## config.mk

```make
export PLATFORM = ihp-sg13g2
export DESIGN_NAME = gac_pkt_gen_flat
export DESIGN_NICKNAME = d
export VERILOG_FILES = /design/src/rtl/gac_pkg.sv /design/src/rtl/gac_pkt_gen_if.sv /design/src/rtl/gac_cfg_regs.sv /design/src/rtl/gac_pkt_gen.sv /design/src/flat_wrapper.sv
export SDC_FILE = /design/constraint.sdc
export NUM_CORES = 1
export LEC_CHECK = 0
export BUFFER_PORTS_ARGS = -buffer_cell sg13g2_buf_2
export CORE_AREA = 20 20 507 510
export CTS_CLUSTER_SIZE = 7
export DETAILED_ROUTE_END_ITERATION = 12
export DIE_AREA = 0 0 527 530
export MAX_ROUTING_LAYER = Metal4
export PLACE_DENSITY = 0.39
export SYNTH_ARGS = -nofsm -noshare
export SYNTH_HDL_FRONTEND = slang
export SYNTH_SLANG_ARGS = --single-unit
```

## constraint.sdc

```tcl
create_clock -name clk -period 4.4 [get_ports clk]
set_input_delay 0.44 -clock clk [delete_from_list [all_inputs] [get_ports clk]]
set_output_delay 0.44 -clock clk [all_outputs]
set_load 0.02 [all_outputs]
```

## src/rtl/gac_pkg.sv

```systemverilog
// Shared definitions for the gac test-traffic generator: config register
// map, control-chain codes, generated-MD field offsets and FSM encoding.
package gac_pkg;

  // Config register addresses (carried in head beat bits [95:64])
  localparam logic [31:0] ADDR_START = 32'h6000_0000;
  localparam logic [31:0] ADDR_CNT   = 32'h6000_0001;
  localparam logic [31:0] ADDR_LEN   = 32'h6000_0002;
  localparam logic [31:0] ADDR_PROTO = 32'h6000_0003;
  localparam logic [31:0] ADDR_GAP   = 32'h6000_0004;

  // Control chain beat type in [133:132] and write opcode in [126:124]
  localparam logic [1:0] CHAIN_HEAD = 2'b01;
  localparam logic [1:0] CHAIN_TAIL = 2'b10;
  localparam logic [2:0] CFG_WR_OP  = 3'b010;

  // Generated MD field positions
  localparam int MD_DISCARD_BIT = 108;
  localparam int MD_LEN_LSB     = 96;
  localparam int MD_NMID_LSB    = 80;
  localparam int MD_PROTO_LSB   = 72;
  localparam int MD_TS_LSB      = 0;

  typedef enum logic [2:0] {
    ST_IDLE = 3'd0,
    ST_ARM  = 3'd1,
    ST_SEND = 3'd2,
    ST_GAP  = 3'd3,
    ST_DONE = 3'd4
  } gac_state_t;

  // Assemble one generated MD word; every bit not named here stays 0.
  function automatic logic [255:0] build_md(input logic [11:0] len,
                                            input logic [7:0]  nmid,
                                            input logic [7:0]  proto,
                                            input logic [31:0] ts);
    logic [255:0] md;
    md                        = '0;
    md[MD_LEN_LSB +: 12]      = len;
    md[MD_NMID_LSB +: 8]      = nmid;
    md[MD_PROTO_LSB +: 8]     = proto;
    md[MD_TS_LSB +: 32]       = ts;
    md[MD_DISCARD_BIT]        = 1'b0;
    return md;
  endfunction

endpackage

```

## src/rtl/gac_pkt_gen_if.sv

```systemverilog
// MD/PHV output bus from the generator toward gme.
// Handshake: out_gac_md_wr / out_gac_phv_wr are single-cycle valid strobes,
// always asserted together, with no ready; the consumer must accept every
// strobed pair. in_gac_md_alf / in_gac_phv_alf are the only backpressure: the
// generator samples their OR in the cycle before it would emit and holds off
// while either is high, so a pair already strobed is never withdrawn.
interface gac_pkt_gen_if;
  logic [255:0]  out_gac_md;
  logic          out_gac_md_wr;
  logic          in_gac_md_alf;
  logic [1023:0] out_gac_phv;
  logic          out_gac_phv_wr;
  logic          in_gac_phv_alf;

  modport master (
    output out_gac_md, out_gac_md_wr, out_gac_phv, out_gac_phv_wr,
    input  in_gac_md_alf, in_gac_phv_alf
  );

  modport slave (
    input  out_gac_md, out_gac_md_wr, out_gac_phv, out_gac_phv_wr,
    output in_gac_md_alf, in_gac_phv_alf
  );
endinterface

```

## src/rtl/gac_cfg_regs.sv

```systemverilog
// Control-chain front end: decodes config writes addressed to this module,
// drops those head/tail beats, forwards everything else one cycle later and
// holds the generator's config register file.
module gac_cfg_regs
  import gac_pkg::*;
#(
  parameter logic [7:0] GAC_MID = 8'd6
) (
  input  logic         clk,
  input  logic         rst,
  input  logic [133:0] cin_data_i,
  input  logic         cin_wr_i,
  output logic [133:0] cout_data_o,
  output logic         cout_wr_o,
  output logic [31:0]  cnt_o,
  output logic [11:0]  len_o,
  output logic [7:0]   proto_o,
  output logic [15:0]  gap_o,
  output logic         start_set_o,
  output logic         start_clr_o
);

  logic         start_q, start_d;
  logic [31:0]  cnt_q, cnt_d;
  logic [11:0]  len_q, len_d;
  logic [7:0]   proto_q, proto_d;
  logic [15:0]  gap_q, gap_d;
  logic         drop_tail_q, drop_tail_d;
  logic [133:0] cout_data_q, cout_data_d;
  logic         cout_wr_q, cout_wr_d;
  logic         is_cfg_wr;
  logic [31:0]  cfg_addr;
  logic [31:0]  cfg_wdata;

  // Decode, register-file update, drop of consumed beats, forward path
  always_comb begin
    cfg_addr    = cin_data_i[95:64];
    cfg_wdata   = cin_data_i[31:0];
    is_cfg_wr   = cin_wr_i && (cin_data_i[133:132] == CHAIN_HEAD) &&
                  (cin_data_i[126:124] == CFG_WR_OP) && (cin_data_i[103:96] == GAC_MID);
    start_d     = start_q;
    cnt_d       = cnt_q;
    len_d       = len_q;
    proto_d     = proto_q;
    gap_d       = gap_q;
    drop_tail_d = drop_tail_q;
    if (is_cfg_wr) begin
      drop_tail_d = 1'b1;
      case (cfg_addr)
        ADDR_START: start_d = cfg_wdata[0];
        ADDR_CNT:   cnt_d   = cfg_wdata;
        ADDR_LEN:   len_d   = cfg_wdata[11:0];
        ADDR_PROTO: proto_d = cfg_wdata[7:0];
        ADDR_GAP:   gap_d   = cfg_wdata[15:0];
        default:    ;
      endcase
    end else if (cin_wr_i && drop_tail_q && (cin_data_i[133:132] == CHAIN_TAIL)) begin
      drop_tail_d = 1'b0;
    end
    // Consumed head and every beat up to its tail never reach cout
    cout_wr_d   = cin_wr_i && !is_cfg_wr && !drop_tail_q;
    cout_data_d = cin_data_i;
    // Start events only on a real 0->1 change; any 0 write is a stop
    start_set_o = is_cfg_wr && (cfg_addr == ADDR_START) && cfg_wdata[0] && !start_q;
    start_clr_o = is_cfg_wr && (cfg_addr == ADDR_START) && !cfg_wdata[0];
  end

  // Register file and forward-path registers
  always_ff @(posedge clk) begin
    if (rst) begin
      start_q     <= 1'b0;
      cnt_q       <= '0;
      len_q       <= '0;
      proto_q     <= '0;
      gap_q       <= '0;
      drop_tail_q <= 1'b0;
      cout_data_q <= '0;
      cout_wr_q   <= 1'b0;
    end else begin
      start_q     <= start_d;
      cnt_q       <= cnt_d;
      len_q       <= len_d;
      proto_q     <= proto_d;
      gap_q       <= gap_d;
      drop_tail_q <= drop_tail_d;
      cout_data_q <= cout_data_d;
      cout_wr_q   <= cout_wr_d;
    end
  end

  assign cout_data_o = cout_data_q;
  assign cout_wr_o   = cout_wr_q;
  assign cnt_o       = cnt_q;
  assign len_o       = len_q;
  assign proto_o     = proto_q;
  assign gap_o       = gap_q;

endmodule

```

## src/rtl/gac_pkt_gen.sv

```systemverilog
// Test-traffic generator: emits a configured burst of MD/PHV pairs toward
// gme and brackets it with sent_start/sent_end levels for scm statistics.
module gac_pkt_gen
  import gac_pkg::*;
#(
  parameter             PLATFORM = "Xilinx",
  parameter logic [7:0] GAC_MID  = 8'd6,
  parameter logic [7:0] NMID     = 8'd7
) (
  input  logic          clk,
  input  logic          rst,
  gac_pkt_gen_if.master gme,
  output logic          gac2scm_sent_start,
  output logic          gac2scm_sent_end,
  input  logic [133:0]  cin_gac_data,
  input  logic          cin_gac_data_wr,
  output logic          cout_gac_ready,
  output logic [133:0]  cout_gac_data,
  output logic          cout_gac_data_wr,
  input  logic          cin_gac_ready,
  output gac_state_t    dbg_state_o
);

  // Vendor tag only; no vendor-specific logic exists
  if (PLATFORM != "Xilinx") begin : g_generic_platform
  end

  logic [31:0] cfg_cnt;
  logic [11:0] cfg_len;
  logic [7:0]  cfg_proto;
  logic [15:0] cfg_gap;
  logic        start_set, start_clr, alf;

  gac_state_t   state_q, state_d;
  logic [31:0]  seq_q, seq_d, sh_cnt_q, sh_cnt_d, ts_q, phv_seq_q, phv_seq_d;
  logic [11:0]  sh_len_q, sh_len_d;
  logic [7:0]   sh_proto_q, sh_proto_d;
  logic [15:0]  sh_gap_q, sh_gap_d, gap_cnt_q, gap_cnt_d;
  logic [255:0] md_q, md_d;
  logic         wr_q, wr_d, ss_q, ss_d, se_q, se_d;

  gac_cfg_regs #(.GAC_MID(GAC_MID)) u_cfg (
    .clk         (clk),
    .rst         (rst),
    .cin_data_i  (cin_gac_data),
    .cin_wr_i    (cin_gac_data_wr),
    .cout_data_o (cout_gac_data),
    .cout_wr_o   (cout_gac_data_wr),
    .cnt_o       (cfg_cnt),
    .len_o       (cfg_len),
    .proto_o     (cfg_proto),
    .gap_o       (cfg_gap),
    .start_set_o (start_set),
    .start_clr_o (start_clr)
  );

  assign cout_gac_ready = cin_gac_ready;
  assign alf            = gme.in_gac_md_alf | gme.in_gac_phv_alf;

  // Free-running timestamp stamped into each emitted MD
  always_ff @(posedge clk) begin
    if (rst) ts_q <= '0;
    else     ts_q <= ts_q + 32'd1;
  end

  // Burst FSM next-state, emit decision and bracket levels
  always_comb begin
    state_d    = state_q;
    seq_d      = seq_q;
    gap_cnt_d  = gap_cnt_q;
    sh_cnt_d   = sh_cnt_q;
    sh_len_d   = sh_len_q;
    sh_proto_d = sh_proto_q;
    sh_gap_d   = sh_gap_q;
    md_d       = md_q;
    phv_seq_d  = phv_seq_q;
    wr_d       = 1'b0;
    ss_d       = ss_q;
    se_d       = se_q;
    case (state_q)
      ST_IDLE: begin
        if (start_set) begin
          sh_cnt_d   = cfg_cnt;
          sh_len_d   = cfg_len;
          sh_proto_d = cfg_proto;
          sh_gap_d   = cfg_gap;
          seq_d      = '0;
          state_d    = ST_ARM;
        end
      end
      ST_ARM: begin
        if (start_clr) begin
          state_d = ST_IDLE;
        end else begin
          ss_d    = 1'b1;
          state_d = (sh_cnt_q == 32'd0) ? ST_DONE : ST_SEND;
        end
      end
      ST_SEND: begin
        if (start_clr) begin
          ss_d    = 1'b0;
          state_d = ST_IDLE;
        end else if (!alf) begin
          wr_d      = 1'b1;
          md_d      = build_md(sh_len_q, NMID, sh_proto_q, ts_q);
          phv_seq_d = seq_q;
          seq_d     = seq_q + 32'd1;
          if (seq_q + 32'd1 == sh_cnt_q) begin
            state_d = ST_DONE;
          end else if (sh_gap_q != 16'd0) begin
            gap_cnt_d = '0;
            state_d   = ST_GAP;
          end
        end
      end
      ST_GAP: begin
        if (start_clr) begin
          ss_d    = 1'b0;
          state_d = ST_IDLE;
        end else if (gap_cnt_q == sh_gap_q - 16'd1) begin
          state_d = ST_SEND;
        end else begin
          gap_cnt_d = gap_cnt_q + 16'd1;
        end
      end
      ST_DONE: begin
        se_d = 1'b1;
        if (start_clr) begin
          ss_d    = 1'b0;
          se_d    = 1'b0;
          state_d = ST_IDLE;
        end
      end
      default: state_d = ST_IDLE;
    endcase
  end

  // FSM state and output registers
  always_ff @(posedge clk) begin
    if (rst) begin
      state_q    <= ST_IDLE;
      seq_q      <= '0;
      gap_cnt_q  <= '0;
      sh_cnt_q   <= '0;
      sh_len_q   <= '0;
      sh_proto_q <= '0;
      sh_gap_q   <= '0;
      md_q       <= '0;
      phv_seq_q  <= '0;
      wr_q       <= 1'b0;
      ss_q       <= 1'b0;
      se_q       <= 1'b0;
    end else begin
      state_q    <= state_d;
      seq_q      <= seq_d;
      gap_cnt_q  <= gap_cnt_d;
      sh_cnt_q   <= sh_cnt_d;
      sh_len_q   <= sh_len_d;
      sh_proto_q <= sh_proto_d;
      sh_gap_q   <= sh_gap_d;
      md_q       <= md_d;
      phv_seq_q  <= phv_seq_d;
      wr_q       <= wr_d;
      ss_q       <= ss_d;
      se_q       <= se_d;
    end
  end

  assign gme.out_gac_md      = md_q;
  assign gme.out_gac_md_wr   = wr_q;
  assign gme.out_gac_phv     = {992'd0, phv_seq_q};
  assign gme.out_gac_phv_wr  = wr_q;
  assign gac2scm_sent_start  = ss_q;
  assign gac2scm_sent_end    = se_q;
  assign dbg_state_o         = state_q;

endmodule

```

## src/flat_wrapper.sv

```systemverilog
// flat-port wrapper written by rule: the top's interface ports become plain ports
module gac_pkt_gen_flat import gac_pkg::*;
#(
  parameter             PLATFORM = "      ",
  parameter logic [7:0] GAC_MID  = 8'd6,
  parameter logic [7:0] NMID     = 8'd7
)
  (clk, rst, gac2scm_sent_start, gac2scm_sent_end, cin_gac_data, cin_gac_data_wr, cout_gac_ready, cout_gac_data, cout_gac_data_wr, cin_gac_ready, dbg_state_o, gme_out_gac_md, gme_out_gac_md_wr, gme_out_gac_phv, gme_out_gac_phv_wr, gme_in_gac_md_alf, gme_in_gac_phv_alf);
  gac_pkt_gen_if gme_i ();
  input  logic clk;
  input  logic rst;
  output logic gac2scm_sent_start;
  output logic gac2scm_sent_end;
  input  logic [133:0] cin_gac_data;
  input  logic cin_gac_data_wr;
  output logic cout_gac_ready;
  output logic [133:0] cout_gac_data;
  output logic cout_gac_data_wr;
  input  logic cin_gac_ready;
  output gac_state_t dbg_state_o;
  output wire logic [$bits(gme_i.out_gac_md)-1:0] gme_out_gac_md;
  output wire logic [$bits(gme_i.out_gac_md_wr)-1:0] gme_out_gac_md_wr;
  output wire logic [$bits(gme_i.out_gac_phv)-1:0] gme_out_gac_phv;
  output wire logic [$bits(gme_i.out_gac_phv_wr)-1:0] gme_out_gac_phv_wr;
  input wire logic [$bits(gme_i.in_gac_md_alf)-1:0] gme_in_gac_md_alf;
  input wire logic [$bits(gme_i.in_gac_phv_alf)-1:0] gme_in_gac_phv_alf;
  assign gme_out_gac_md = gme_i.out_gac_md;
  assign gme_out_gac_md_wr = gme_i.out_gac_md_wr;
  assign gme_out_gac_phv = gme_i.out_gac_phv;
  assign gme_out_gac_phv_wr = gme_i.out_gac_phv_wr;
  assign gme_i.in_gac_md_alf = gme_in_gac_md_alf;
  assign gme_i.in_gac_phv_alf = gme_in_gac_phv_alf;
  gac_pkt_gen #(.PLATFORM(PLATFORM), .GAC_MID(GAC_MID), .NMID(NMID)) u_core (.clk(clk), .rst(rst), .gme(gme_i), .gac2scm_sent_start(gac2scm_sent_start), .gac2scm_sent_end(gac2scm_sent_end), .cin_gac_data(cin_gac_data), .cin_gac_data_wr(cin_gac_data_wr), .cout_gac_ready(cout_gac_ready), .cout_gac_data(cout_gac_data), .cout_gac_data_wr(cout_gac_data_wr), .cin_gac_ready(cin_gac_ready), .dbg_state_o(dbg_state_o));
endmodule
```

==> metrics.yaml, run 1 <==
critical_path:
  critPathArrivalTime_ps: 3190
  cp_max_fo: 8
  worstReg2RegStart: "u_core.seq_q[2]"
  crit_path_cell_trace: "nand4_1 -> buf_1 -> nor3_1 -> nand3_1 -> mux2_1 -> and4_1 -> nand4_1 -> o21ai_1 -> buf_1 -> a21oi_1 -> o21ai_1"
  critPathLaunchType: "flip-flop"
  cp_data_required_time_ps: 4600
  crit_slowest_cell: "o21ai_1"
  r2r_end: "u_core.gap_cnt_q[1]"
  rrSetupSlack_ps: 1410
  cp_num_buf_inv: 2
  crit_family: "simple AND/OR/NAND/NOR gates"
  cp-end-kind: "flip-flop"
  critPathKind: "flip-flop to flip-flop"
  critPathMaxStageDelay_ps: 480
  reg2reg_depth: 11
timing:
  finalSetupViolCount: 0
  min_period_over_period_pct: 67.96
  tns_ps: 0
  fmax_mhz: 334.4
  worst_pin_slew_ps: 717.2
  rsz0062_at_grt: "false"
  slew_viol_final: 0
  hold_violations: 0
  skew_ps: 18.93
  post-route-worst-setup-slack_ps: 1410
  min_period_ps: 2990
  slew_headroom_pct: 71.40
  drv_fanout: 1
grt:
  grt.total_usage_pct: 8.370
  grt_pass1_wl_um: 189000
  gr-total-overflow: 0
  antenna_found_initial: 0
  grt_pass1_vias: 21220
  grt_max_degree: 17
clock_tree:
  clk_pin_slew_ps: 30
  clk_path_buf_depth: 3
  cts_resized: 0
  htree_levels: 4
  cts_buffers: 81
  cts_setup_buffers: 0
  clock_latency_ps: 340
  tritoncts: "done"
  cts.sinks: 444
  cts_hold_buf: 0
  ctsRootBufferMaster: "buf_16"
min_path:
  hold-path-endpoint: "u_core.u_cfg.cout_wr_o"
  hold_class: "flip-flop to flip-flop"
  holdPathStages: 1
  holdCritStartpoint: "u_core.u_cfg.drop_tail_q"
floorplan:
  start_util_pct: 19.84
  coreArea_mm2: 0.2355
  die_w_um: 527
  fp-row-count: 128
  die_h_um: 530
  ios: 1563
  die-area_mm2: 0.2793
  taps: 0
route:
  drt-metal2-wl_um: 70130
  drt_first_pass_iters: 4
  ant_nets: 0
  drt_iter0_markers: 691
  viasPerCell: 4.402
  drcViolationCount: 0
  num_vias: 18800
  wl_per_cell_um: 32.49
  wl_metal4_um: 964
  wl_metal3_um: 67640
  wl_um: 138700
yosys:
  syn_avg_cell_area_um2: 13.51
  synth.area.top_cells: "dfrbpq_1, buf_1, nand2_1, a21oi_1, nor2b_1"
  synth_compound_area_share_pct: 7.511
  yosysWarnings: 1
  synth_common_cells: "buf_1, nand2_1, dfrbpq_1, a21oi_1, nor2b_1"
  synthMuxAreaShare_pct: 0.6603
  synth.yosys.seq_area_share_pct: 46.56
  synth_comb_area_leader: "buffers and inverters"
  synth-xor-area-share_pct: 2.144
  ys_types: 35
  post_synth_instance_area_mm2: 0.04671
  yosys.area.top_type: "dfrbpq_1"
  synthFlopType: "dfrbpq_1"
  synth_simple_gate_area_share_pct: 19.31
  yosys_register_bits: 444
  synth_cells: 3457
  synth_top_area_share_pct: 46.56
  synthMostInstantiatedCell: "buf_1"
status:
  status: "complete, but fails checks"
  violations: "max-fanout violations"
layout:
  final_net_count: 4411
  diodes: 0
  final_area_mm2: 0.05599
  final_cells: 4270
  drive_gt1_share_pct: 10.73
  syn2layout_area_growth_pct: 19.86
placed_design:
  globalplace.congestion: 0.8551
  portBuffers: 367
  detailed_place_hpwl_um: 117800
  dp.cells: 4188
  pre_cts_slack_ps: 1324
  placed_area_mm2: 0.05231
power:
  totalPowerFinal_mw: 10.61
  power.share.clock_pct: 38.4
  internal-power_mw: 8.385
  p_sw_mw: 2.212
  swShare_pct: 20.85
  max-vdd-ir-drop_uv: 32350
  p_leak_nw: 11370
  power_frac_seq_pct: 52.6
  comb_power_share_pct: 9.0
  powerDensity_mw_per_mm2: 189.5
job:
  drv_cap: 0
[power groups by stage]
stage                     clock, mW  combinational (mW)  sequential (mW)
final                          4.07               0.958             5.58
after global routing           4.33                1.06             5.58
after CTS                      4.16               0.881             5.58
after detailed placement          0               0.879             5.62
after global placement            0               0.884             5.62
after floorplan                   0               0.835             5.65
[placed cells by master (no fill, tap or decap), types with 15 or more instances in the layout]
cell type,count
nand2b_1,15
xor2_1,31
dfrbpq_1,444
xnor2_1,38
buf_1,180
nand4_1,46
nand3b_1,26
nand2_1,503
nor2_1,120
nand3_1,36
and3_1,15
nor4_1,31
tiehi,444
mux2_1,17
inv_1,35
tielo,1193
nor3_1,34
buf_2,368
and2_1,25
nor2b_1,163
a21oi_1,289
buf_16,81
o21ai_1,60
and4_1,18
[how the worst max path moves through the flow]
| stage | from | end | slack, ps | depth (start not counted) |
|---|---|---|---|---|
| 5_1_grt | u_core.seq_q[2] | u_core.gap_cnt_q[7] | 1070 | 11 |
| 3_3_place_gp | cin_gac_data[102] | u_core.phv_seq_q[28] | 1320 | 12 |
| 3_5_place_dp | cin_gac_data[102] | u_core.gme.out_gac_md[4] | 1320 | 14 |
| 2_1_floorplan | cin_gac_data[102] | u_core.seq_q[10] | 2460 | 13 |
| 6_report | u_core.seq_q[2] | u_core.gap_cnt_q[1] | 1410 | 11 |
| 4_1_cts | u_core.seq_q[2] | u_core.gap_cnt_q[1] | 1320 | 11 |
[through the flow]
stage                     util (%)  hold slack, ps
after floorplan                  -           239.2
after global placement       22.21           245.0
after detailed placement     22.21           245.0
after CTS                    23.78           152.0
after global routing         23.78           149.2
final                        23.78           250.7
[routing by layer]
layer	global-route usage (%)	vias to the layer above	share of wire [%]
Metal1	-	10160	-
Metal2	13.46	8481	51
Metal3	10.99	154	49
Metal4	0.01182	0	0.69
Metal5	-	-	0
[cells by family after synthesis]
logic type / count (synthesis)
buffers and inverters: 1487
and+or+nand+nor: 1062
DFF: 444
AOI/OAI and AO/OA: 376
xor gates and xnor gates: 69
muxes: 17
other: 2
[flip-flops by register name, indices dropped and copies added, names as in the netlist, 16 cells and up]
signal,count
u_core.gap_cnt_q,16
u_core.gme.out_gac_md,53
u_core.phv_seq_q,32
u_core.seq_q,32
u_core.sh_cnt_q,32
u_core.sh_gap_q,16
u_core.ts_q,32
u_core.u_cfg.cnt_o,32
u_core.u_cfg.cout_data_o,134
u_core.u_cfg.gap_o,16
[final cells by class]
class	count	area, um2
repair buffers	548	4645
multi-input cells	1524	13840
tie cells	1637	11880
inverters	35	190.5
flip-flops and latches	444	21750
clock inverters	1	10.89
fillers	16570	179500
clock buffers	81	3674
No activity file was read; power rests on OpenSTA's default activity.
==> run 2: changes to the inputs <==
--- a/config.mk
+++ b/config.mk
@@ -6,10 +6,10 @@
 export NUM_CORES = 1
 export LEC_CHECK = 0
 export BUFFER_PORTS_ARGS = -buffer_cell sg13g2_buf_2
-export CORE_AREA = 20 20 507 510
+export CORE_AREA = 20 20 513 516
 export CTS_CLUSTER_SIZE = 7
 export DETAILED_ROUTE_END_ITERATION = 12
-export DIE_AREA = 0 0 527 530
+export DIE_AREA = 0 0 533 536
 export MAX_ROUTING_LAYER = Metal4
 export PLACE_DENSITY = 0.39
 export SYNTH_ARGS = -nofsm -noshare
==> constraint.sdc (replaced) <==
create_clock -name clk -period 3.15 [get_ports clk]
set_input_delay 0.315 -clock clk [delete_from_list [all_inputs] [get_ports clk]]
set_output_delay 0.315 -clock clk [all_outputs]
set_load 0.02 [all_outputs]
==> run 2 against run 1 <==
The flow still finishes with violations (max-fanout violations). Die area increased by 2.3%. Power grew 40%. Combinational power up 41%. Core utilization decreased by 0.55 points. Worst setup slack got worse by 750 ps. Sequential share of layout area fell by 0.15 points. Clock skew down 7.9 ps. Fmax increased by 20%. Critical path type unchanged. Routed wire length rose by 0.16%. Design area up 0.38%.
==> metrics.yaml, run 2 (synthesis gave the netlist of run 1 again) <==
route:
  ant_nets: 0  # unchanged
  drt_iter0_markers: 631  # was 691
  drt_first_pass_iters: 4  # unchanged
  wl_per_cell_um: 32.38  # was 32.49 um
  num_vias: 18810  # was 18800
  drcViolationCount: 0  # unchanged
  viasPerCell: 4.382  # was 4.402
  wl_um: 139000  # was 138700 um
critical_path:
  cp-endpoint: "u_core.gap_cnt_q[2]"  # was u_core.gap_cnt_q[1]
  cp_max_fo: 8  # unchanged
  cp_data_required_time_ps: 3340  # was 4600 ps
  worstSetupStartpoint: "u_core.seq_q[3]"  # was u_core.seq_q[2]
  reg2reg_depth: 12  # was 11
  crit_path_cell_trace: "nand4_1 -> buf_1 -> nor4_2 -> and3_1 -> xnor2_1 -> nor4_2 -> nand4_1 -> o21ai_1 -> buf_2 -> buf_2 -> a21oi_1 -> o21ai_1"  # was nand4_1 -> buf_1 -> nor3_1 -> nand3_1 -> mux2_1 -> and4_1 -> nand4_1 -> o21ai_1 -> buf_1 -> a21oi_1 -> o21ai_1
  critPathMaxStageDelay_ps: 370  # was 480 ps
  r2r_end: "u_core.gap_cnt_q[2]"  # was u_core.gap_cnt_q[1]
  critPathKind: "flip-flop to flip-flop"  # unchanged
  critPathArrivalTime_ps: 2690  # was 3190 ps
  worstReg2RegStart: "u_core.seq_q[3]"  # was u_core.seq_q[2]
  rrSetupSlack_ps: 660  # was 1410 ps
  cp-end-kind: "flip-flop"  # unchanged
  crit_slowest_cell: "nor4_2"  # was o21ai_1
  critPathLaunchType: "flip-flop"  # unchanged
grt:
  gr-total-overflow: 0  # unchanged
  grt_max_degree: 17  # unchanged
  grt_pass1_vias: 21280  # was 21220
  grt.total_usage_pct: 8.279  # was 8.370%
  antenna_found_initial: 2  # was 0
  grt_pass1_wl_um: 189800  # was 189000 um
clock_tree:
  cts_hold_buf: 0  # unchanged
  clk_path_buf_depth: 3  # unchanged
  htree_levels: 4  # unchanged
  clock_latency_ps: 330  # was 340 ps
  cts.sinks: 444  # unchanged
  ctsRootBufferMaster: "buf_16"  # unchanged
  cts_buffers: 81  # unchanged
  tritoncts: "done"  # unchanged
  cts_resized: 0  # unchanged
  clk_pin_slew_ps: 30  # about the same
  cts_setup_buffers: 0  # unchanged
power:
  max-vdd-ir-drop_uv: 5639  # was 32350 uV
  p_leak_nw: 11760  # was 11370 nW
  totalPowerFinal_mw: 14.80  # was 10.61 mW
  powerDensity_mw_per_mm2: 263.4  # was 189.5 mW/mm2
placed_design:
  globalplace.congestion: 0.8528  # was 0.8551
  dp.cells: 4207  # was 4188
  detailed_place_hpwl_um: 118000  # was 117800 um
  portBuffers: 367  # unchanged
layout:
  mostFrequentLayoutCells: "tielo, nand2_1, dfrbpq_1, tiehi, buf_2"  # unchanged
  final_cells: 4292  # was 4270
  syn2layout_area_growth_pct: 20.32  # was 19.86%
  layout.cells.most_common: "tielo"  # unchanged
  final_net_count: 4430  # was 4411
  final_util_pct: 23.22  # was 23.78%
  drive_gt1_share_pct: 11.03  # was 10.73%
  largest_register_ffs: 134  # unchanged
timing:
  drv_fanout: 1  # unchanged
  min_period_over_period_pct: 79.15  # was 67.96%
  rsz0062_at_grt: "false"  # unchanged
  slew_headroom_pct: 76.00  # was 71.40%
  worst_pin_slew_ps: 601.7  # was 717.2 ps
  tns_ps: 0  # unchanged
  min_period_ps: 2493  # was 2990 ps
  finalSetupViolCount: 0  # unchanged
  hold_violations: 0  # unchanged
  fmax_mhz: 401.1  # was 334.4 MHz
  slew_viol_final: 0  # unchanged
  skew_ps: 10.99  # was 18.93 ps
floorplan:
  ios: 1563  # unchanged
  fp-row-count: 130  # was 128
  coreArea_mm2: 0.2420  # was 0.2355 mm2
  die_w_um: 533  # was 527 um
  start_util_pct: 19.30  # was 19.84%
  die_h_um: 536  # was 530 um
  die-area_mm2: 0.2857  # was 0.2793 mm2
  taps: 0  # unchanged
job:
  drv_cap: 0  # unchanged
status:
  violations: "max-fanout violations"  # unchanged
  status: "complete, but fails checks"  # unchanged
min_path:
  hold_class: "primary input to flip-flop"  # was flip-flop to flip-flop
-- run 2: cell count changes in the layout (fill, tap and decap cells not counted), sizes merged --
cell	delta
antennanp	+2
buf	+19
inv	+1
-- run 2: cell type report --
cell class,count,area (um2)
clock buffers,81,3674
fillers,17080,185800
flip-flops and latches,444,21750
clock inverters,2,14.52
multi-input cells,1524,13840
inverters,35,190.5
repair buffers,567,4843
tie cells,1637,11880
diodes,2,10.89
-- run 2: stage by stage --
stage | hold WS [ps] | area (um2) | worst slack (ps)
finish | 131.9 | 56200 | 656.8
global route | 23.29 | 56200 | 393.9
CTS | 34.34 | 56190 | 557.7
detailed placement | 247.9 | 52510 | 391.5
global placement | 248.4 | 52510 | 336.8
floorplan | 239.2 | 58580 | 1260
-- run 2: worst min path at each step --
stage / start / to / cells past startpoint
6_report: cin_gac_data[57] / u_core.u_cfg.cout_data_o[57] / 2
3_5_place_dp: u_core.u_cfg.drop_tail_q / u_core.u_cfg.cout_wr_o / 1
3_3_place_gp: u_core.u_cfg.drop_tail_q / u_core.u_cfg.cout_wr_o / 1
2_1_floorplan: u_core.u_cfg.drop_tail_q / u_core.u_cfg.cout_wr_o / 1
4_1_cts: cin_gac_data[55] / u_core.u_cfg.cout_data_o[55] / 2
5_1_grt: cin_gac_data[57] / u_core.u_cfg.cout_data_o[57] / 2
-- run 2: routing by layer --
metal	wire length [um]	global-route usage [%]	vias to the layer above
Metal5	0	-	-
Metal4	1318	0.09230	0
Metal1	-	-	10210
Metal2	69270	13.16	8447
Metal3	68370	10.93	153
-- run 2: power by group --
group          internal, mW  switching [mW]  total, mW
Sequential             7.76          0.0352       7.79
Combinational         0.224            1.12       1.35
Clock                  3.74            1.92       5.66
-- run 2: critical path: cells and delay by family, from the launching register on --
| family | cells | cell delay [ps] |
|---|---|---|
| AND/OR/NAND/NOR | 5 | 1180 |
| buffers and inverters | 3 | 510 |
| AO/OA/AOI/OAI | 3 | 320 |
| flip-flops | 1 | 240 |
| XOR/XNOR | 1 | 120 |
==> run 3: changes to the inputs <==
--- a/config.mk
+++ b/config.mk
@@ -6,10 +6,10 @@
 export NUM_CORES = 1
 export LEC_CHECK = 0
 export BUFFER_PORTS_ARGS = -buffer_cell sg13g2_buf_2
-export CORE_AREA = 20 20 513 516
+export CORE_AREA = 20 20 520 523
 export CTS_CLUSTER_SIZE = 7
 export DETAILED_ROUTE_END_ITERATION = 12
-export DIE_AREA = 0 0 533 536
+export DIE_AREA = 0 0 540 543
 export MAX_ROUTING_LAYER = Metal4
 export PLACE_DENSITY = 0.39
 export SYNTH_ARGS = -nofsm -noshare
==> constraint.sdc (replaced) <==
create_clock -name clk -period 2 [get_ports clk]
set_input_delay 0.2 -clock clk [delete_from_list [all_inputs] [get_ports clk]]
set_output_delay 0.2 -clock clk [all_outputs]
set_load 0.02 [all_outputs]
==> run 3 against run 2 <==
The run ends with max-fanout violations, negative setup slack unresolved. Core utilization increased by 1.1 points. Clock skew is 20 ps higher. Cell count increased by 7.5%. Design area grew 8.1%. Clock-buffer cell count is 1 higher. Routed wire length is 1.8% higher. Combinational power grew 78%. Die area up 2.6%. Worst hold slack worse by 59 ps. Global-route usage is 0.092 points lower. Sequential power grew 58%. Critical path type unchanged. Critical endpoint is now u_core.gap_cnt_q[3]. Largest cell class unchanged.
==> metrics.yaml, run 3 (synthesis gave the netlist of run 1 again) <==
timing:
  tns_ps: -764.2  # was 0 ps
  hold_violations: 0  # unchanged
  min_period_ps: 2067  # was 2493 ps
  skew_ps: 30.62  # was 10.99 ps
  rsz0062_at_grt: "true"  # was false
  holdWs_ps: 73.10  # was 131.9 ps
  slew_headroom_pct: 85.59  # was 76.00%
  slew_viol_final: 0  # unchanged
  min_period_over_period_pct: 103.3  # was 79.15%
  finalSetupViolCount: 17  # was 0
  drv_fanout: 1  # unchanged
  fmax_mhz: 483.8  # was 401.1 MHz
  post-route-worst-setup-slack_ps: -66.97  # was 656.8 ps
  worst_pin_slew_ps: 361.2  # was 601.7 ps
min_path:
  holdCritStartpoint: "cin_gac_data[77]"  # was cin_gac_data[57]
  holdPathStages: 2  # unchanged
  hold-path-endpoint: "u_core.u_cfg.cout_data_o[77]"  # was u_core.u_cfg.cout_data_o[57]
  hold_class: "primary input to flip-flop"  # unchanged
critical_path:
  rrSetupSlack_ps: -70  # was 660 ps
  crit_path_cell_trace: "nand4_1 -> buf_4 -> buf_1 -> nor3_2 -> nand3_1 -> mux2_1 -> and4_1 -> nand4_1 -> buf_2 -> o21ai_1 -> buf_8 -> buf_16 -> a21oi_2 -> o21ai_1"  # was nand4_1 -> buf_1 -> nor4_2 -> and3_1 -> xnor2_1 -> nor4_2 -> nand4_1 -> o21ai_1 -> buf_2 -> buf_2 -> a21oi_1 -> o21ai_1
  critPathKind: "flip-flop to flip-flop"  # unchanged
  cp-end-kind: "flip-flop"  # unchanged
  r2r_end: "u_core.gap_cnt_q[3]"  # was u_core.gap_cnt_q[2]
  cp_max_fo: 8  # unchanged
  critPathMaxStageDelay_ps: 200  # was 370 ps
  worstReg2RegStart: "u_core.seq_q[6]"  # was u_core.seq_q[3]
  critPathLaunchType: "flip-flop"  # unchanged
  reg2reg_depth: 14  # was 12
  critPathArrivalTime_ps: 2260  # was 2690 ps
  cp_data_required_time_ps: 2200  # was 3340 ps
  crit_slowest_cell: "mux2_1"  # was nor4_2
layout:
  fillCellCount: 17350  # was 17080
  multi_input_area_mm2: 0.01396  # was 0.01384 mm2
  syn2layout_area_growth_pct: 30.08  # was 20.32%
  drive_gt1_share_pct: 13.22  # was 11.03%
  mostFrequentLayoutCells: "tielo, nand2_1, tiehi"  # was tielo, nand2_1, dfrbpq_1, tiehi, buf_2
  final_net_count: 4753  # was 4430
  layout.cells.most_common: "tielo"  # unchanged
  largest_register_ffs: 134  # unchanged
  regArea_mm2: 0.02176  # was 0.02175 mm2
floorplan:
  die-area_mm2: 0.2932  # was 0.2857 mm2
  start_util_pct: 18.74  # was 19.30%
  ios: 1563  # unchanged
  coreArea_mm2: 0.2493  # was 0.2420 mm2
  fp-row-count: 132  # was 130
  die_w_um: 540  # was 533 um
  taps: 0  # unchanged
  die_h_um: 543  # was 536 um
route:
  wl_per_cell_um: 30.66  # was 32.38 um
  drt_iter0_markers: 676  # was 631
  wl_um: 141500  # was 139000 um
  ant_nets: 0  # unchanged
  num_vias: 19710  # was 18810
  viasPerCell: 4.271  # was 4.382
  drt_first_pass_iters: 5  # was 4
  drcViolationCount: 0  # unchanged
power:
  max-vdd-ir-drop_uv: 10720  # was 5639 uV
  comb_power_share_pct: 10.1  # was 9.1%
  p_sw_mw: 4.926  # was 3.073 mW
  internal-power_mw: 18.73  # was 11.72 mW
  powerDensity_mw_per_mm2: 389.4  # was 263.4 mW/mm2
  power.share.clock_pct: 38.0  # was 38.3%
  swShare_pct: 20.82  # was 20.76%
  p_leak_nw: 12020  # was 11760 nW
  power_frac_seq_pct: 51.9  # was 52.7%
placed_design:
  globalplace.congestion: 0.8402  # was 0.8528
  portBuffers: 367  # unchanged
  detailed_place_hpwl_um: 119400  # was 118000 um
clock_tree:
  clk_pin_slew_ps: 30  # about the same
  cts_buffers: 81  # unchanged
  clk_path_buf_depth: 3  # unchanged
  ctsRootBufferMaster: "buf_16"  # unchanged
  tritoncts: "done"  # unchanged
  htree_levels: 4  # unchanged
  cts.sinks: 444  # unchanged
  clock_latency_ps: 350  # was 330 ps
grt:
  grt_max_degree: 17  # unchanged
  antenna_found_initial: 2  # unchanged
  grt_pass1_wl_um: 194500  # was 189800 um
  gr-total-overflow: 0  # unchanged
  grt_pass1_vias: 22400  # was 21280
  grt.total_usage_pct: 8.187  # was 8.279%
status:
  status: "complete, but fails checks"  # unchanged
  violations: "max-fanout violations, negative setup slack"  # was max-fanout violations
job:
  drv_cap: 0  # unchanged
-- run 3: cell types whose count changed in the layout (fill, tap and decap cells not counted), moves of 7 or more --
cell and change:
dlygate4sd3_1 +113, buf_1 +98, buf_4 +40, buf_2 +36
buf_8 +32, a21oi_1 -7, a21oi_2 +7
-- run 3: cell type report --
cell class	count	share of cell area [%]
Antenna cell	1	0.008958
Multi-Input combinational cell	1524	22.98
Inverter	35	0.3135
Timing Repair Buffer	890	15.25
Clock inverter	1	0.008958
Tie cell	1637	19.55
Sequential cell	444	35.81
Clock buffer	82	6.085
-- run 3: stage by stage --
stage	setup WS, ps	util [%]	power (mW)	instance area [um2]	instances
6_report	-66.97	24.37	23.66	60760	4614
3_3_place_gp	-368.5	21.99	14.45	54840	4395
4_1_cts	-188.6	24.30	23.71	60580	4603
3_5_place_dp	-346.9	21.99	14.45	54840	4395
5_1_grt	-322.5	24.37	24.50	60760	4614
2_1_floorplan	110.1	-	14.27	58580	5092
-- run 3: timing repair --
action / 4_1_cts / 5_1_grt
hold buffers: 113 / 1
gates resized for setup: 20 / 22
setup endpoints to repair: 19 / 145
pin swaps: 24 / 27
gates cloned: 0 / 0
endpoints found under the hold margin: 120 / 1
setup buffers: 14 / 16
-- run 3: worst max path at each step --
stage,slack [ps],endpoint,from,cells after the start
6_report,-70,u_core.gap_cnt_q[3],u_core.seq_q[6],14
5_1_grt,-320,u_core.gap_cnt_q[5],u_core.seq_q[2],14
4_1_cts,-190,u_core.gap_cnt_q[14],u_core.seq_q[0],13
3_5_place_dp,-350,u_core.seq_q[7],cin_gac_data[102],12
3_3_place_gp,-370,u_core.seq_q[7],cin_gac_data[102],12
2_1_floorplan,110,u_core.gap_cnt_q[13],u_core.seq_q[2],15
-- run 3: layer usage --
layer,global-route usage [%],routed length [um],vias up
Metal1,-,-,10860
Metal2,12.81,69930,8713
Metal3,10.98,70480,130
Metal4,0.08282,1082,0
Metal5,-,0,-
-- run 3: power groups by stage --
stage / combinational, mW / clock, mW / sequential (mW)
after global routing: 2.63 / 9.59 / 12.3
after floorplan: 1.84 / 0 / 12.4
after CTS: 2.23 / 9.20 / 12.3
after global placement: 2.08 / 0 / 12.4
final: 2.40 / 8.99 / 12.3
after detailed placement: 2.07 / 0 / 12.4
-- run 3: critical path: cells and delay by family, from the launching register on --
| kind | cells | cell delay, ps |
|---|---|---|
| muxes | 1 | 200 |
| DFF | 1 | 180 |
| AOI/OAI and AO/OA | 3 | 280 |
| buffers and inverters | 5 | 570 |
| and+or+nand+nor | 5 | 680 |
